$ cat src/rtl/qpsk_demod.sv
// QPSK receive slicer: hunts for a symbol-aligned sync byte, then descrambles
// the fixed-length payload with a 5-stage m-sequence and emits bytes.
module qpsk_demod #(
    parameter logic [4:0]  PN_SEED     = 5'b00001,
    parameter logic [7:0]  SYNC_WORD   = 8'hA5,
    parameter int unsigned FRAME_BYTES = 16
) (
    input  logic       CLK_50MHZ,
    input  logic       RESET,
    input  logic       in_valid,
    input  logic [7:0] dataI,
    input  logic [7:0] dataQ,
    output logic [7:0] data_out,
    output logic       data_valid,
    output logic       locked,
    output logic       frame_done
);

    typedef enum logic {HUNT, LOCKED} state_t;

    state_t     state_q, state_d;
    logic [7:0] win_q, win_d;
    logic [7:0] shift_q, shift_d;
    logic [7:0] byte_cnt_q, byte_cnt_d;
    logic [1:0] sym_cnt_q, sym_cnt_d;
    logic [4:0] lfsr_q, lfsr_d;
    logic [7:0] data_out_q, data_out_d;
    logic       data_valid_q, data_valid_d;
    logic       frame_done_q, frame_done_d;

    logic       bit_i, bit_q, pn_i, pn_q, last_byte;
    logic [4:0] lfsr_mid;
    logic [7:0] win_next, shift_next;
    logic       sample_lsbs_unused;

    // Hard decision is the sign bit alone; magnitude carries no information here.
    assign bit_i = dataI[7];
    assign bit_q = dataQ[7];
    assign sample_lsbs_unused = ^{dataI[6:0], dataQ[6:0]};

    // The LFSR steps twice per symbol: I uses the current PN bit, Q the next one.
    assign lfsr_mid   = {lfsr_q[3:0], lfsr_q[4] ^ lfsr_q[2]};
    assign pn_i       = lfsr_q[4];
    assign pn_q       = lfsr_mid[4];
    assign win_next   = {win_q[5:0], bit_i, bit_q};
    assign shift_next = {shift_q[5:0], bit_i ^ pn_i, bit_q ^ pn_q};
    assign last_byte  = (byte_cnt_q == 8'(FRAME_BYTES - 1));

    always_comb begin
        state_d      = state_q;
        win_d        = win_q;
        shift_d      = shift_q;
        byte_cnt_d   = byte_cnt_q;
        sym_cnt_d    = sym_cnt_q;
        lfsr_d       = lfsr_q;
        data_out_d   = data_out_q;
        data_valid_d = 1'b0;
        frame_done_d = 1'b0;

        if (in_valid) begin
            case (state_q)
                HUNT: begin
                    if (win_next == SYNC_WORD) begin
                        state_d    = LOCKED;
                        lfsr_d     = PN_SEED;
                        sym_cnt_d  = '0;
                        byte_cnt_d = '0;
                        shift_d    = '0;
                        win_d      = '0;
                    end else begin
                        win_d = win_next;
                    end
                end
                LOCKED: begin
                    lfsr_d    = {lfsr_mid[3:0], lfsr_mid[4] ^ lfsr_mid[2]};
                    shift_d   = shift_next;
                    sym_cnt_d = sym_cnt_q + 2'd1;
                    if (sym_cnt_q == 2'd3) begin
                        data_out_d   = shift_next;
                        data_valid_d = 1'b1;
                        byte_cnt_d   = byte_cnt_q + 8'd1;
                        if (last_byte) begin
                            frame_done_d = 1'b1;
                            state_d      = HUNT;
                            win_d        = '0;
                        end
                    end
                end
                default: state_d = HUNT;
            endcase
        end
    end

    always_ff @(posedge CLK_50MHZ or posedge RESET) begin
        if (RESET) begin
            state_q      <= HUNT;
            win_q        <= '0;
            shift_q      <= '0;
            byte_cnt_q   <= '0;
            sym_cnt_q    <= '0;
            lfsr_q       <= PN_SEED;
            data_out_q   <= '0;
            data_valid_q <= 1'b0;
            frame_done_q <= 1'b0;
        end else begin
            state_q      <= state_d;
            win_q        <= win_d;
            shift_q      <= shift_d;
            byte_cnt_q   <= byte_cnt_d;
            sym_cnt_q    <= sym_cnt_d;
            lfsr_q       <= lfsr_d;
            data_out_q   <= data_out_d;
            data_valid_q <= data_valid_d;
            frame_done_q <= frame_done_d;
        end
    end

    assign data_out   = data_out_q;
    assign data_valid = data_valid_q;
    assign frame_done = frame_done_q;
    assign locked     = (state_q == LOCKED);

endmodule

$ cat config.mk
export PLATFORM = asap7
export DESIGN_NAME = qpsk_demod
export DESIGN_NICKNAME = d
export VERILOG_FILES = /design/src/rtl/qpsk_demod.sv
export SDC_FILE = /design/constraint.sdc
export NUM_CORES = 1
export LEC_CHECK = 0
export BUFFER_PORTS_ARGS = -buffer_cell BUFx4_ASAP7_75t_R
export CORE_MARGIN = 1
export CORE_UTILIZATION = 25
export CORNER = TC
export CTS_CLUSTER_DIAMETER = 5
export DETAILED_ROUTE_END_ITERATION = 7
export PLACE_DENSITY = 0.48
export SYNTH_ARGS = -nofsm -noshare
export SYNTH_HDL_FRONTEND = slang
export SYNTH_SLANG_ARGS = --single-unit
$ cat constraint.sdc
# times in ps, capacitances in fF
create_clock -name CLK_50MHZ -period 310 [get_ports CLK_50MHZ]
set_input_delay 31 -clock CLK_50MHZ [delete_from_list [all_inputs] [get_ports CLK_50MHZ]]
set_output_delay 31 -clock CLK_50MHZ [all_outputs]
set_load 1 [all_outputs]
==> results.txt, run 1 <==
The die covers approximately 150 um^2. The detailed-routing iteration count for the pre-antenna-repair pass is 3. Headroom to the max-slew limit came out at 62.54%. The global-route congestion overflow total came out at 0. The total track usage came out at under 10%. The post-cts hold buffer count came out at 0. The path class of the tightest hold or removal check is in2reg. CTS placed an instance of BUFx2_ASAP7_75t_R at the clock tree root. The final worst clock skew is around 5.9 ps. For this run, the number of Yosys warnings is 1. The placed wire-length estimate is about 340 um. In this run the critical register-to-register path is launched from byte_cnt_q[0]. The arrival time of data at the critical path endpoint came out at approximately 300 ps. The worst setup slack for register-to-register paths came out at 43 ps. For the pin with the worst max-slew slack, the measured transition is between 100 and 150 ps.

The worst register-to-register path ends at byte_cnt_q[7]. The count of H-tree levels built during CTS came out at 2. The die extent in x came out at between 10 and 15 um.

On the critical path, the stage with the largest delay is an instance of DFFASRHQNx1_ASAP7_75t_R. Power spread over the standard cell area amounts to about 20000 nW/um^2. For this run, the post-layout net count is between 200 and 300. The final total negative setup slack is 0 ps. The final cycle utilization of the critical path came out at between 80% and 90%.

The clock-pin slew on the worst setup and hold paths is between 30 and 40 ps. The count of cells resized by post-cts repair is 0. The post-detailed-route via-to-cell ratio came out at approximately 5.6. The area of the core came out at between 100 and 150 um^2. The chip height is approximately 12 um. The netlist area before placement is 27.29 um^2. The static power due to leakage came out at between 20 and 25 nW.

The average routed wire per standard cell is roughly 1.5 um. Setup violations remaining at the end of the flow were counted as 0. The most critical setup path has its endpoint at byte_cnt_q[7]. The hold violation count in the final report came out at 0. The total count of max-transition violations in the final report is 0. The wire length of the first global-routing pass came out at 770 um. Setup repair after global routing left no endpoint under its margin. The post-synthesis area per instance is ~0.15 um^2. The fmax is between 3 and 4 GHz. The flow ran to the end, and the final reports show no timing, DRC or antenna violations. The maximum number of buffers from clock root to sink is 2. The largest net degree at the start of global routing is 24. The signed area change from the synthesized netlist to the final layout came out at 20.78%. The congestion estimate from routability-driven global placement came to roughly 0.54.

The worst setup path is of the reg2reg kind. The remaining antenna violation count is 0. The required time of the critical path is ~350 ps.

The number of buffers created by CTS is 5. The async set-reset flop share out of synthesis is 100.0%. The highest ir drop seen on vdd came out at about 4500 uV. In this run the worst path has a maximum fanout of 7. The violation count after the first detailed-routing iteration is just under 60.

The number of port buffers came out at 15. The number of buffers inserted to repair setup after CTS is 0. The clock tree from TritonCTS is built.

The worst stage delay on the critical path came out at 87 ps. The fraction of the core area covered by cells at the end of the flow is between 30% and 40%. Of the cells placed in the final design, the portion with a size suffix greater than 1 is around a quarter. The worst path needs roughly 270 ps of the cycle, external delays included. The starting utilization of the core area is about a quarter.

The total wirelength of the detailed-routed design came out at approximately 470 um. The number of filler cells placed in the layout came out at 540. After synthesis the netlist holds a flip-flop and latch count of 38. The antenna diode instance count came out at 0. The number of violations of the max-capacitance limit is 0. The sequential cell area fraction in the yosys report is a little over half. The number of clock sinks is 38. Measured in cells, the most critical reg-to-reg path has a length of 5. After synthesis, the netlist uses 30 different library cells. The post-detailed-route DRC marker count came out at 0. The total number of vias came out at ~1800. For the worst-skew pair, the clock arrives at the later sink with an insertion delay of ~54 ps. For this run, the leading register cell type out of synthesis is DFFASRHQNx1_ASAP7_75t_R.

The signal on the critical path passes through OR4x2 -> OR3x1 -> INVx2 -> AND4x1 -> AO221x2. STA classifies the critical path startpoint as a register. Counting every instance in the synthesized netlist gives 181.

In this run the worst setup path begins at byte_cnt_q[0]. The cell row count is 38. The via count of the first global-routing pass came out at between 1500 and 2000. STA classifies the critical path endpoint as a register. 30 I/O pins were placed.
==> worst min path at each step <==
stage                          start         end  slack (ps)  cells after the start
final                       dataQ[7]    win_q[0]           5                      2
after global placement    shift_q[5]  shift_q[5]          59                      1
after floorplan             dataQ[7]    win_q[0]          41                      1
after detailed placement  shift_q[5]  shift_q[5]          59                      1
after global routing        dataI[7]    win_q[1]         0.9                      2
after CTS                   dataQ[7]    win_q[0]           4                      2
==> cell families (layout without fill, tap and decap cells) <==
group | Yosys count | after routing | synth area share (%)
and+or+nand+nor | 53 | 53 | 18.43
DFF | 38 | 38 | 52.78
other | 1 | 38 | 0.1603
xor gates and xnor gates | 4 | 4 | 2.350
AOI/OAI and AO/OA | 42 | 42 | 17.31
buffers and inverters | 43 | 63 | 8.974
==> where the power goes <==
part	switching [mW]	internal, mW	leakage, nW
registers	0.0559	0.237	6.73
logic	0.131	0.152	12.5
clock network	0.0494	0.0351	0.844
total	0.236	0.424	20.0
==> layer usage <==
layer  wire, um  global-route usage (%)  share of wire (%)
M6            0                       0                  0
M4           29                   1.316                6.2
M3          228                   7.358                 48
M7            0                       0                  0
M2          201                   9.071                 43
M5           12                   1.415                2.5
==> through the flow <==
stage	setup slack (ps)	cell area [um^2]	hold slack (ps)	instances	power (mW)
final	43.49	32.97	4.681	314	0.6598
after detailed placement	51.71	32.22	58.90	306	0.5837
after global routing	35.45	32.97	0.8542	314	0.6882
after floorplan	62.43	28.91	41.08	218	0.5307
after global placement	52.19	32.22	58.50	306	0.5811
after CTS	43.78	32.97	3.621	314	0.6660
==> sequential cells by signal (all words and copies together), names as in the netlist <==
name	flops
byte_cnt_q	8
data_out	8
shift_q	6
win_q	6
lfsr_q	5
sym_cnt_q	2
data_valid	1
frame_done	1
locked	1
==> placed cells by master, fill, tap and decap left out, drive strengths merged <==
cell type,netlist,routed
OR3,15,15
OAI21,11,11
AO21,6,6
AO221,5,5
OR2,3,3
AND4,6,6
NAND2,12,12
AND3,4,4
AO32,6,6
AND5,2,2
TIEHI,1,38
INV,35,36
XOR2,3,3
XNOR2,1,1
AND2,4,4
BUF,8,27
DFFASRHQN,38,38
OR4,2,2
NOR2,5,5
AO22,1,1
OA21,13,13
==> cell usage after synthesis (3+ instances only) <==
| library cell | n | area share (%) |
|---|---|---|
| AO221x1_ASAP7_75t_R | 3 | 1.6 |
| AO32x1_ASAP7_75t_R | 6 | 2.6 |
| AND4x1_ASAP7_75t_R | 6 | 2.2 |
| XOR2x2_ASAP7_75t_R | 3 | 1.8 |
| NOR2x1_ASAP7_75t_R | 4 | 1.3 |
| INVx1_ASAP7_75t_R | 32 | 5.1 |
| BUFx2_ASAP7_75t_R | 4 | 1.1 |
| AND3x1_ASAP7_75t_R | 3 | 0.96 |
| NAND2x1_ASAP7_75t_R | 12 | 3.8 |
| INVx2_ASAP7_75t_R | 3 | 0.64 |
| AO21x1_ASAP7_75t_R | 6 | 1.9 |
| DFFASRHQNx1_ASAP7_75t_R | 38 | 53 |
| OAI21x1_ASAP7_75t_R | 11 | 4.7 |
| AND2x2_ASAP7_75t_R | 4 | 1.3 |
| OR3x1_ASAP7_75t_R | 15 | 4.8 |
| OA21x2_ASAP7_75t_R | 13 | 4.9 |
==> layout make-up <==
type	instances	area [um^2]	share of cell area [%]
flip-flops and latches	38	14.41	43.70
multi-input cells	99	10.40	31.53
well taps	76	2.216	6.723
repair buffers	20	1.968	5.971
tie cells	38	1.662	5.042
inverters	35	1.575	4.777
clock buffers	7	0.6415	1.946
clock inverters	1	0.1021	0.3096
==> critical path, delay by kind of cell, from the launching register on <==
family | cells | cell delay (ps)
flops | 1 | 87
compound gates | 1 | 22
simple gates | 3 | 128
buf+inv | 1 | 11
Power figures use the tool's default switching activity.
==> run 2: changes to the inputs <==
- clock period: 310 -> 259 ps (I/O delays scaled with it)
==> run 2 against run 1 <==
Routed wire length decreased by 0.85%; worst setup slack worse by 27 ps; largest power group is now combinational logic; hold slack better by 1.0 ps; critical endpoint is now data_out[0].
==> results.txt, run 2 (synthesis results as in run 1) <==
The total number of nets in the final design came to 267 (+4.3%). The M3 routed wirelength came out at 226 um (-0.88%). The placed wire-length estimate came out at 330.5 um (-3.8%). The largest net degree at the start of global routing came out at 39 (+63%). CTS placed an instance of BUFx2_ASAP7_75t_R at the clock tree root.

The total number of vias came out at 1786 (+1.5%). The cell row count came out at 38 (unchanged). The number of filler cells placed in the layout was 522 (-3.3%). The flow ran to the end, and the final reports show no timing, DRC or antenna violations. The post-detailed-route via-to-cell ratio came out at 5.495 (-2.0%). The global-route congestion overflow total came out at 0 (unchanged).

The fmax is 4.127 GHz (+10%). The wire length of the first global-routing pass is 791 um (+2.7%). The sum of routed wire segments on M2 is 198 um (-1.5%). STA classifies the critical path endpoint as a register. The chip height came to 12.45 um (unchanged).

The count of boundary I/O pins came to 30 (unchanged). The layout cell share with drive strength beyond 1 came out at 28.51% (+3.3 points). In this run the critical register-to-register path is captured at data_out[0]. The max-slew headroom at the worst pin came out at 60.12% (-2.4 points).

The ratio of total power to cell area came to 24280 nW/um^2 (+21%). The required time of the critical path was 299 ps (-47 ps). The maximum net fanout on the critical path is 17 (+10). The signed area change from the synthesized netlist to the final layout came out at 24.95%. The worst setup path startpoint is sym_cnt_q[0]. The hold violation count in the final report came out at 0 (unchanged). The count of H-tree levels built during CTS came out at 2 (unchanged). The total wirelength of the detailed-routed design was 467 um (-0.85%). The maximum number of buffers from clock root to sink came out at 2 (unchanged).

The starting utilization of the core area was 25.53% (unchanged). The worst setup path is launched from a register. The area enclosed by the die boundary is 155.0 um^2 (unchanged).

The post-detailed-route DRC marker count is 0 (unchanged). The average routed wire per standard cell came out at 1.437 um (-4.2%). The number of buffers created by CTS is 5 (unchanged). The total track usage came to 4.026% (+0.13 points).

The number of clock sinks is 38 (unchanged). The final total negative setup slack came out at 0 ps (unchanged). The antenna diode instance count is 0 (unchanged). The arrival time of data at the critical path endpoint came to 283 ps (-21 ps). The detailed-routing iteration count for the pre-antenna-repair pass came out at 4 (+1). The worst setup slack for register-to-register paths is 17 ps (-27 ps). The number of port buffers was 15 (unchanged).

Setup repair after global routing left no endpoint under its margin. The worst setup path category is reg2reg. The area of the core is 106.9 um^2 (unchanged). The final setup violation count was 0 (unchanged). The die extent in x is 12.45 um (unchanged).

The remaining antenna violation count was 0 (unchanged). The final cycle utilization of the critical path was 93.57% (+7.6 points). The amount of wire on M4 after detailed routing is 27 um (-6.9%). Leaving out fill and tap cells, the most frequent cells in the layout are DFFASRHQNx1_ASAP7_75t_R, TIEHIx1_ASAP7_75t_R, INVx1_ASAP7_75t_R. The clock period minus final worst setup slack is 242.3 ps (-24.17 ps). The fraction of the core area covered by cells at the end of the flow is 31.89% (+1.1 points). For hold timing, the worst endpoint is win_q[3].

The final worst clock skew came out at 4.836 ps (-1.055 ps). The placer's final routability congestion estimate came to 0.5201 (-3.3%). The total count of max-transition violations in the final report is 0 (unchanged). The path class of the tightest hold or removal check is in2reg.

The violation count after the first detailed-routing iteration came to 40 (-32%). The source-to-sink clock delay at the later pin of the worst-skew pair came out at 55 ps (about the same). The clock tree from TritonCTS is built. The post-route worst hold slack is 5.718 ps (+1.037 ps). The depth of the worst register-to-register path came out at 4 (-1).

The startpoint identified for the worst hold timing path is in_valid. The clock-pin slew on the worst setup and hold paths is 36 ps (about the same). The static power due to leakage is 21.68 nW (+8.1%).

The reg-to-reg critical path startpoint is sym_cnt_q[0]. The via count of the first global-routing pass is 1690 (+2.9%). The highest ir drop seen on vdd is 5609 uV (+23%). The number of violations of the max-capacitance limit is 0 (unchanged). The cell count of the worst hold path is 2 (unchanged). The measured slew at the worst slew-check pin came to 127.6 ps (+7.728 ps).
## run 2: worst max path at each step
stage	slack, ps	to
floorplan	11	byte_cnt_q[7]
global placement	21	data_out[2]
detailed placement	20	data_out[2]
CTS	9	locked
global route	6	data_out[0]
finish	17	data_out[0]
## run 2: layer usage
metal / part of all wire (%) / GRT usage, %
M2: 42 / 8.895
M3: 48 / 7.821
M4: 5.8 / 1.342
M5: 3.2 / 1.715
M6: 0 / 0
M7: 0 / 0
## run 2: worst max-delay path, cell delays in order, from the launching register on
cell	delay (ps)
DFFASRHQNx1_ASAP7_75t_R	81
OR4x1_ASAP7_75t_R	53
INVx2_ASAP7_75t_R	20
BUFx3_ASAP7_75t_R	39
OA21x2_ASAP7_75t_R	31
## run 2: final cells by class
type / count / area, um^2 / share of cell area, %
Tap cell: 76 / 2.216 / 6.499
Timing Repair Buffer: 31 / 3.018 / 8.850
Multi-Input combinational cell: 99 / 10.40 / 30.48
Sequential cell: 38 / 14.41 / 42.24
Inverter: 35 / 1.575 / 4.617
Clock inverter: 1 / 0.08748 / 0.2565
Clock buffer: 7 / 0.7436 / 2.180
Tie cell: 38 / 1.662 / 4.874
## run 2: report_power, final
group | internal (mW) | total [mW] | switching, mW
registers | 0.284 | 0.343 | 0.0593
clock network | 0.0505 | 0.111 | 0.0606
logic | 0.207 | 0.374 | 0.167
## run 2: stage by stage
stage	area [um^2]	total power, mW	cells	worst slack, ps
global route	34.10	0.8654	325	5.632
global placement	32.81	0.7140	312	20.53
finish	34.10	0.8281	325	16.66
detailed placement	32.81	0.7164	312	19.92
CTS	33.78	0.8262	322	8.957
floorplan	28.91	0.6352	218	11.43
## run 2: timing repair
action | in CTS | in global routing
endpoints found under the setup margin | 0 | 1
endpoints found under the hold margin | 2 | 0
gates resized for setup | 0 | 0
setup buffers | 0 | 3
hold buffers | 2 | 0
==> run 3: changes to the inputs <==
- clock period: 259 -> 280 ps (I/O delays scaled with it)
==> run 3 against run 2 <==
Clock power decreased by 6%; die area stayed put; largest cell class unchanged; non-clock buffer count down 6; combinational power decreased by 13%; highest routed layer unchanged; largest power group unchanged.
==> results.txt, run 3 (synthesis results as in run 1) <==
The M3 routed wirelength is 221 um (-2.2%). The total count of max-transition violations in the final report is 0 (unchanged). The worst setup path is launched from a register. The static power due to leakage is 20.73 nW (-4.4%). The ratio of total power to cell area is 22330 nW/um^2 (-8.0%).

The global-route congestion overflow total is 0 (unchanged). The switching share of power is 34.88% (+0.25 points). The number of clock sinks is 38 (unchanged).

The die extent in x is 12.45 um (unchanged). The average routed wire per standard cell is 1.445 um (+0.57%). The final cycle utilization of the critical path is 89.50% (-4.1 points). The hold violation count in the final report came out at 0 (unchanged).

The wire length of the first global-routing pass came to 777 um (-1.8%). The min-delay analysis places its worst path in the category in2reg. The final setup violation count is 0 (unchanged). The total wirelength of the detailed-routed design is 461 um (-1.3%). The share of power burned in registers came out at 42.7% (+1.3 points). The clock-pin slew on the worst setup and hold paths is 35 ps (about the same). The count of boundary I/O pins came out at 30 (unchanged). The cell count of the worst hold path was 2 (unchanged). The placer's final routability congestion estimate came out at 0.5211 (+0.19%). The net switching power figure came out at 260.8 uW (-9.1%).

The worst slack at placement came to 32.83 ps (+12.91 ps). The highest layer touched by signal routing is M5. The library cells used most frequently in the layout, excluding fill and tap cells, are DFFASRHQNx1_ASAP7_75t_R, TIEHIx1_ASAP7_75t_R, INVx1_ASAP7_75t_R.

The detailed-routing iteration count for the pre-antenna-repair pass is 4 (unchanged). The worst setup path category is reg2reg. The final total negative setup slack came out at 0 ps (unchanged).

The largest net degree at the start of global routing is 18 (-54%). The depth of the worst register-to-register path is 5 (+1). The sum of routed wire segments on M2 came out at 201 um (+1.5%). TritonCTS built the clock tree.

The fmax is 3.990 GHz (-3.3%). The capture point of the worst reg-to-reg path is byte_cnt_q[7]. The startpoint identified for the worst hold timing path is in_valid. The internal portion of total power is 486.9 uW (-10%).

The total number of nets in the final design came out at 261 (-2.2%). The remaining antenna violation count is 0 (unchanged). The cell row count is 38 (unchanged).

The maximum number of buffers from clock root to sink came out at 2 (unchanged). The area enclosed by the die boundary came out at 155.0 um^2 (unchanged). STA classifies the critical path endpoint as a register.

The maximum net fanout on the critical path came out at 5 (-12). The signed area change from the synthesized netlist to the final layout is 22.65%. The source-to-sink clock delay at the later pin of the worst-skew pair was 54 ps (about the same). The max-slew headroom at the worst pin came out at 53.75% (-6.4 points). The count of H-tree levels built during CTS came to 2 (unchanged). The chip height is 12.45 um (unchanged). The path with the worst hold slack has its endpoint at win_q[3]. The flow ran to the end, and the final reports show no timing, DRC or antenna violations. The number of buffers inserted to repair setup after CTS is 0 (unchanged). The violation count after the first detailed-routing iteration came to 27 (-33%). The layout cell share with drive strength beyond 1 came out at 26.75% (-1.8 points).

The starting utilization of the core area came out at 25.53% (unchanged). The share of power burned in combinational logic is 43.4% (-1.7 points). The total number of vias came out at 1747 (-2.2%). The via count of the first global-routing pass came out at 1649 (-2.4%). The clock root buffer is BUFx2_ASAP7_75t_R. The area of placed instances was 32.48 um^2 (-0.98%). The relative contribution of the clock network to total power came out at 13.9% (+0.5 points). The placed wire-length estimate came to 329.7 um (-0.24%). The amount of wire on M4 after detailed routing is 25 um (-7.4%). The total track usage came out at 3.956% (-0.070 points). The post-detailed-route via-to-cell ratio is 5.476 (-0.34%). The number of buffers created by CTS was 5 (unchanged).

The startpoint identified for the worst register-to-register timing path is byte_cnt_q[1]. The fraction of the core area covered by cells at the end of the flow came out at 31.31% (-0.59 points). The post-route worst hold slack was 8.978 ps (+3.260 ps). Setup repair after global routing left no endpoint under its margin. The clock period minus final worst setup slack is 250.6 ps (+8.275 ps). The post-detailed-route DRC marker count came out at 0 (unchanged).

The number of violations of the max-capacitance limit was 0 (unchanged). The number of port buffers came out at 15 (unchanged). The worst setup slack for register-to-register paths is 29 ps (+13 ps). The worst-case setup margin in the final layout is 29.39 ps (+12.73 ps).

The measured slew at the worst slew-check pin came out at 148.0 ps (+20.39 ps). The area of the core is 106.9 um^2 (unchanged). The required time of the critical path is 319 ps (+20 ps). The final worst clock skew came to 5.389 ps (+0.5537 ps). The highest ir drop seen on vdd is 5185 uV (-7.6%). The antenna diode instance count is 0 (unchanged). The arrival time of data at the critical path endpoint came to 289 ps (+7 ps). The final instance area is 33.48 um^2 (-1.8%).
[run 3: cell types whose count changed in the layout (fill, tap and decap cells not counted), sizes merged]
cell | before | now
BUF | 38 | 32
[run 3: worst max-delay path by stage]
| stage | slack (ps) | endpoint | start | cells after the start |
|---|---|---|---|---|
| 2_1_floorplan | 32 | byte_cnt_q[7] | byte_cnt_q[0] | 5 |
| 3_3_place_gp | 32 | byte_cnt_q[7] | byte_cnt_q[1] | 5 |
| 3_5_place_dp | 33 | byte_cnt_q[7] | byte_cnt_q[1] | 5 |
| 4_1_cts | 28 | byte_cnt_q[7] | byte_cnt_q[1] | 5 |
| 5_1_grt | 22 | byte_cnt_q[7] | byte_cnt_q[1] | 5 |
| 6_report | 29 | byte_cnt_q[7] | byte_cnt_q[1] | 5 |
[run 3: power groups by stage]
stage	sequential, mW	clock (mW)	combinational [mW]
4_1_cts	0.320	0.108	0.327
3_5_place_dp	0.326	0	0.326
6_report	0.319	0.104	0.324
2_1_floorplan	0.321	0	0.266
3_3_place_gp	0.326	0	0.324
5_1_grt	0.325	0.112	0.345
[run 3: layout make-up]
class,instances,area (um^2)
Clock buffer,7,0.7727
Clock inverter,1,0.07290
Fill cell,526,73.45
Inverter,35,1.575
Multi-Input combinational cell,99,10.40
Sequential cell,38,14.41
Tap cell,76,2.216
Tie cell,38,1.662
Timing Repair Buffer,25,2.377
[run 3: critical path, cell delays in order, from the launching register on]
cell                     delay (ps)
DFFASRHQNx1_ASAP7_75t_R          78
OR4x2_ASAP7_75t_R                56
OR3x1_ASAP7_75t_R                39
INVx2_ASAP7_75t_R                11
AND4x1_ASAP7_75t_R               30
AO221x2_ASAP7_75t_R              22
[run 3: per-layer routing]
layer / GRT usage, % / up-vias
M7: 0 / -
M6: 0 / 0
M4: 1.132 / 10
M1: - / 688
M2: 9.328 / 999
M5: 1.606 / 0
M3: 7.398 / 50
[run 3: per-stage QoR]
stage	total power, mW	instances
after CTS	0.7545	317
after floorplan	0.5875	218
after global routing	0.7819	319
after detailed placement	0.6519	309
after global placement	0.6504	309
final	0.7476	319
[run 3: timing repair]
| action | 4_1_cts | 5_1_grt |
|---|---|---|
| endpoints found under the hold margin | 0 | 2 |
| hold buffers | 0 | 2 |
| resized for setup | 0 | 0 |
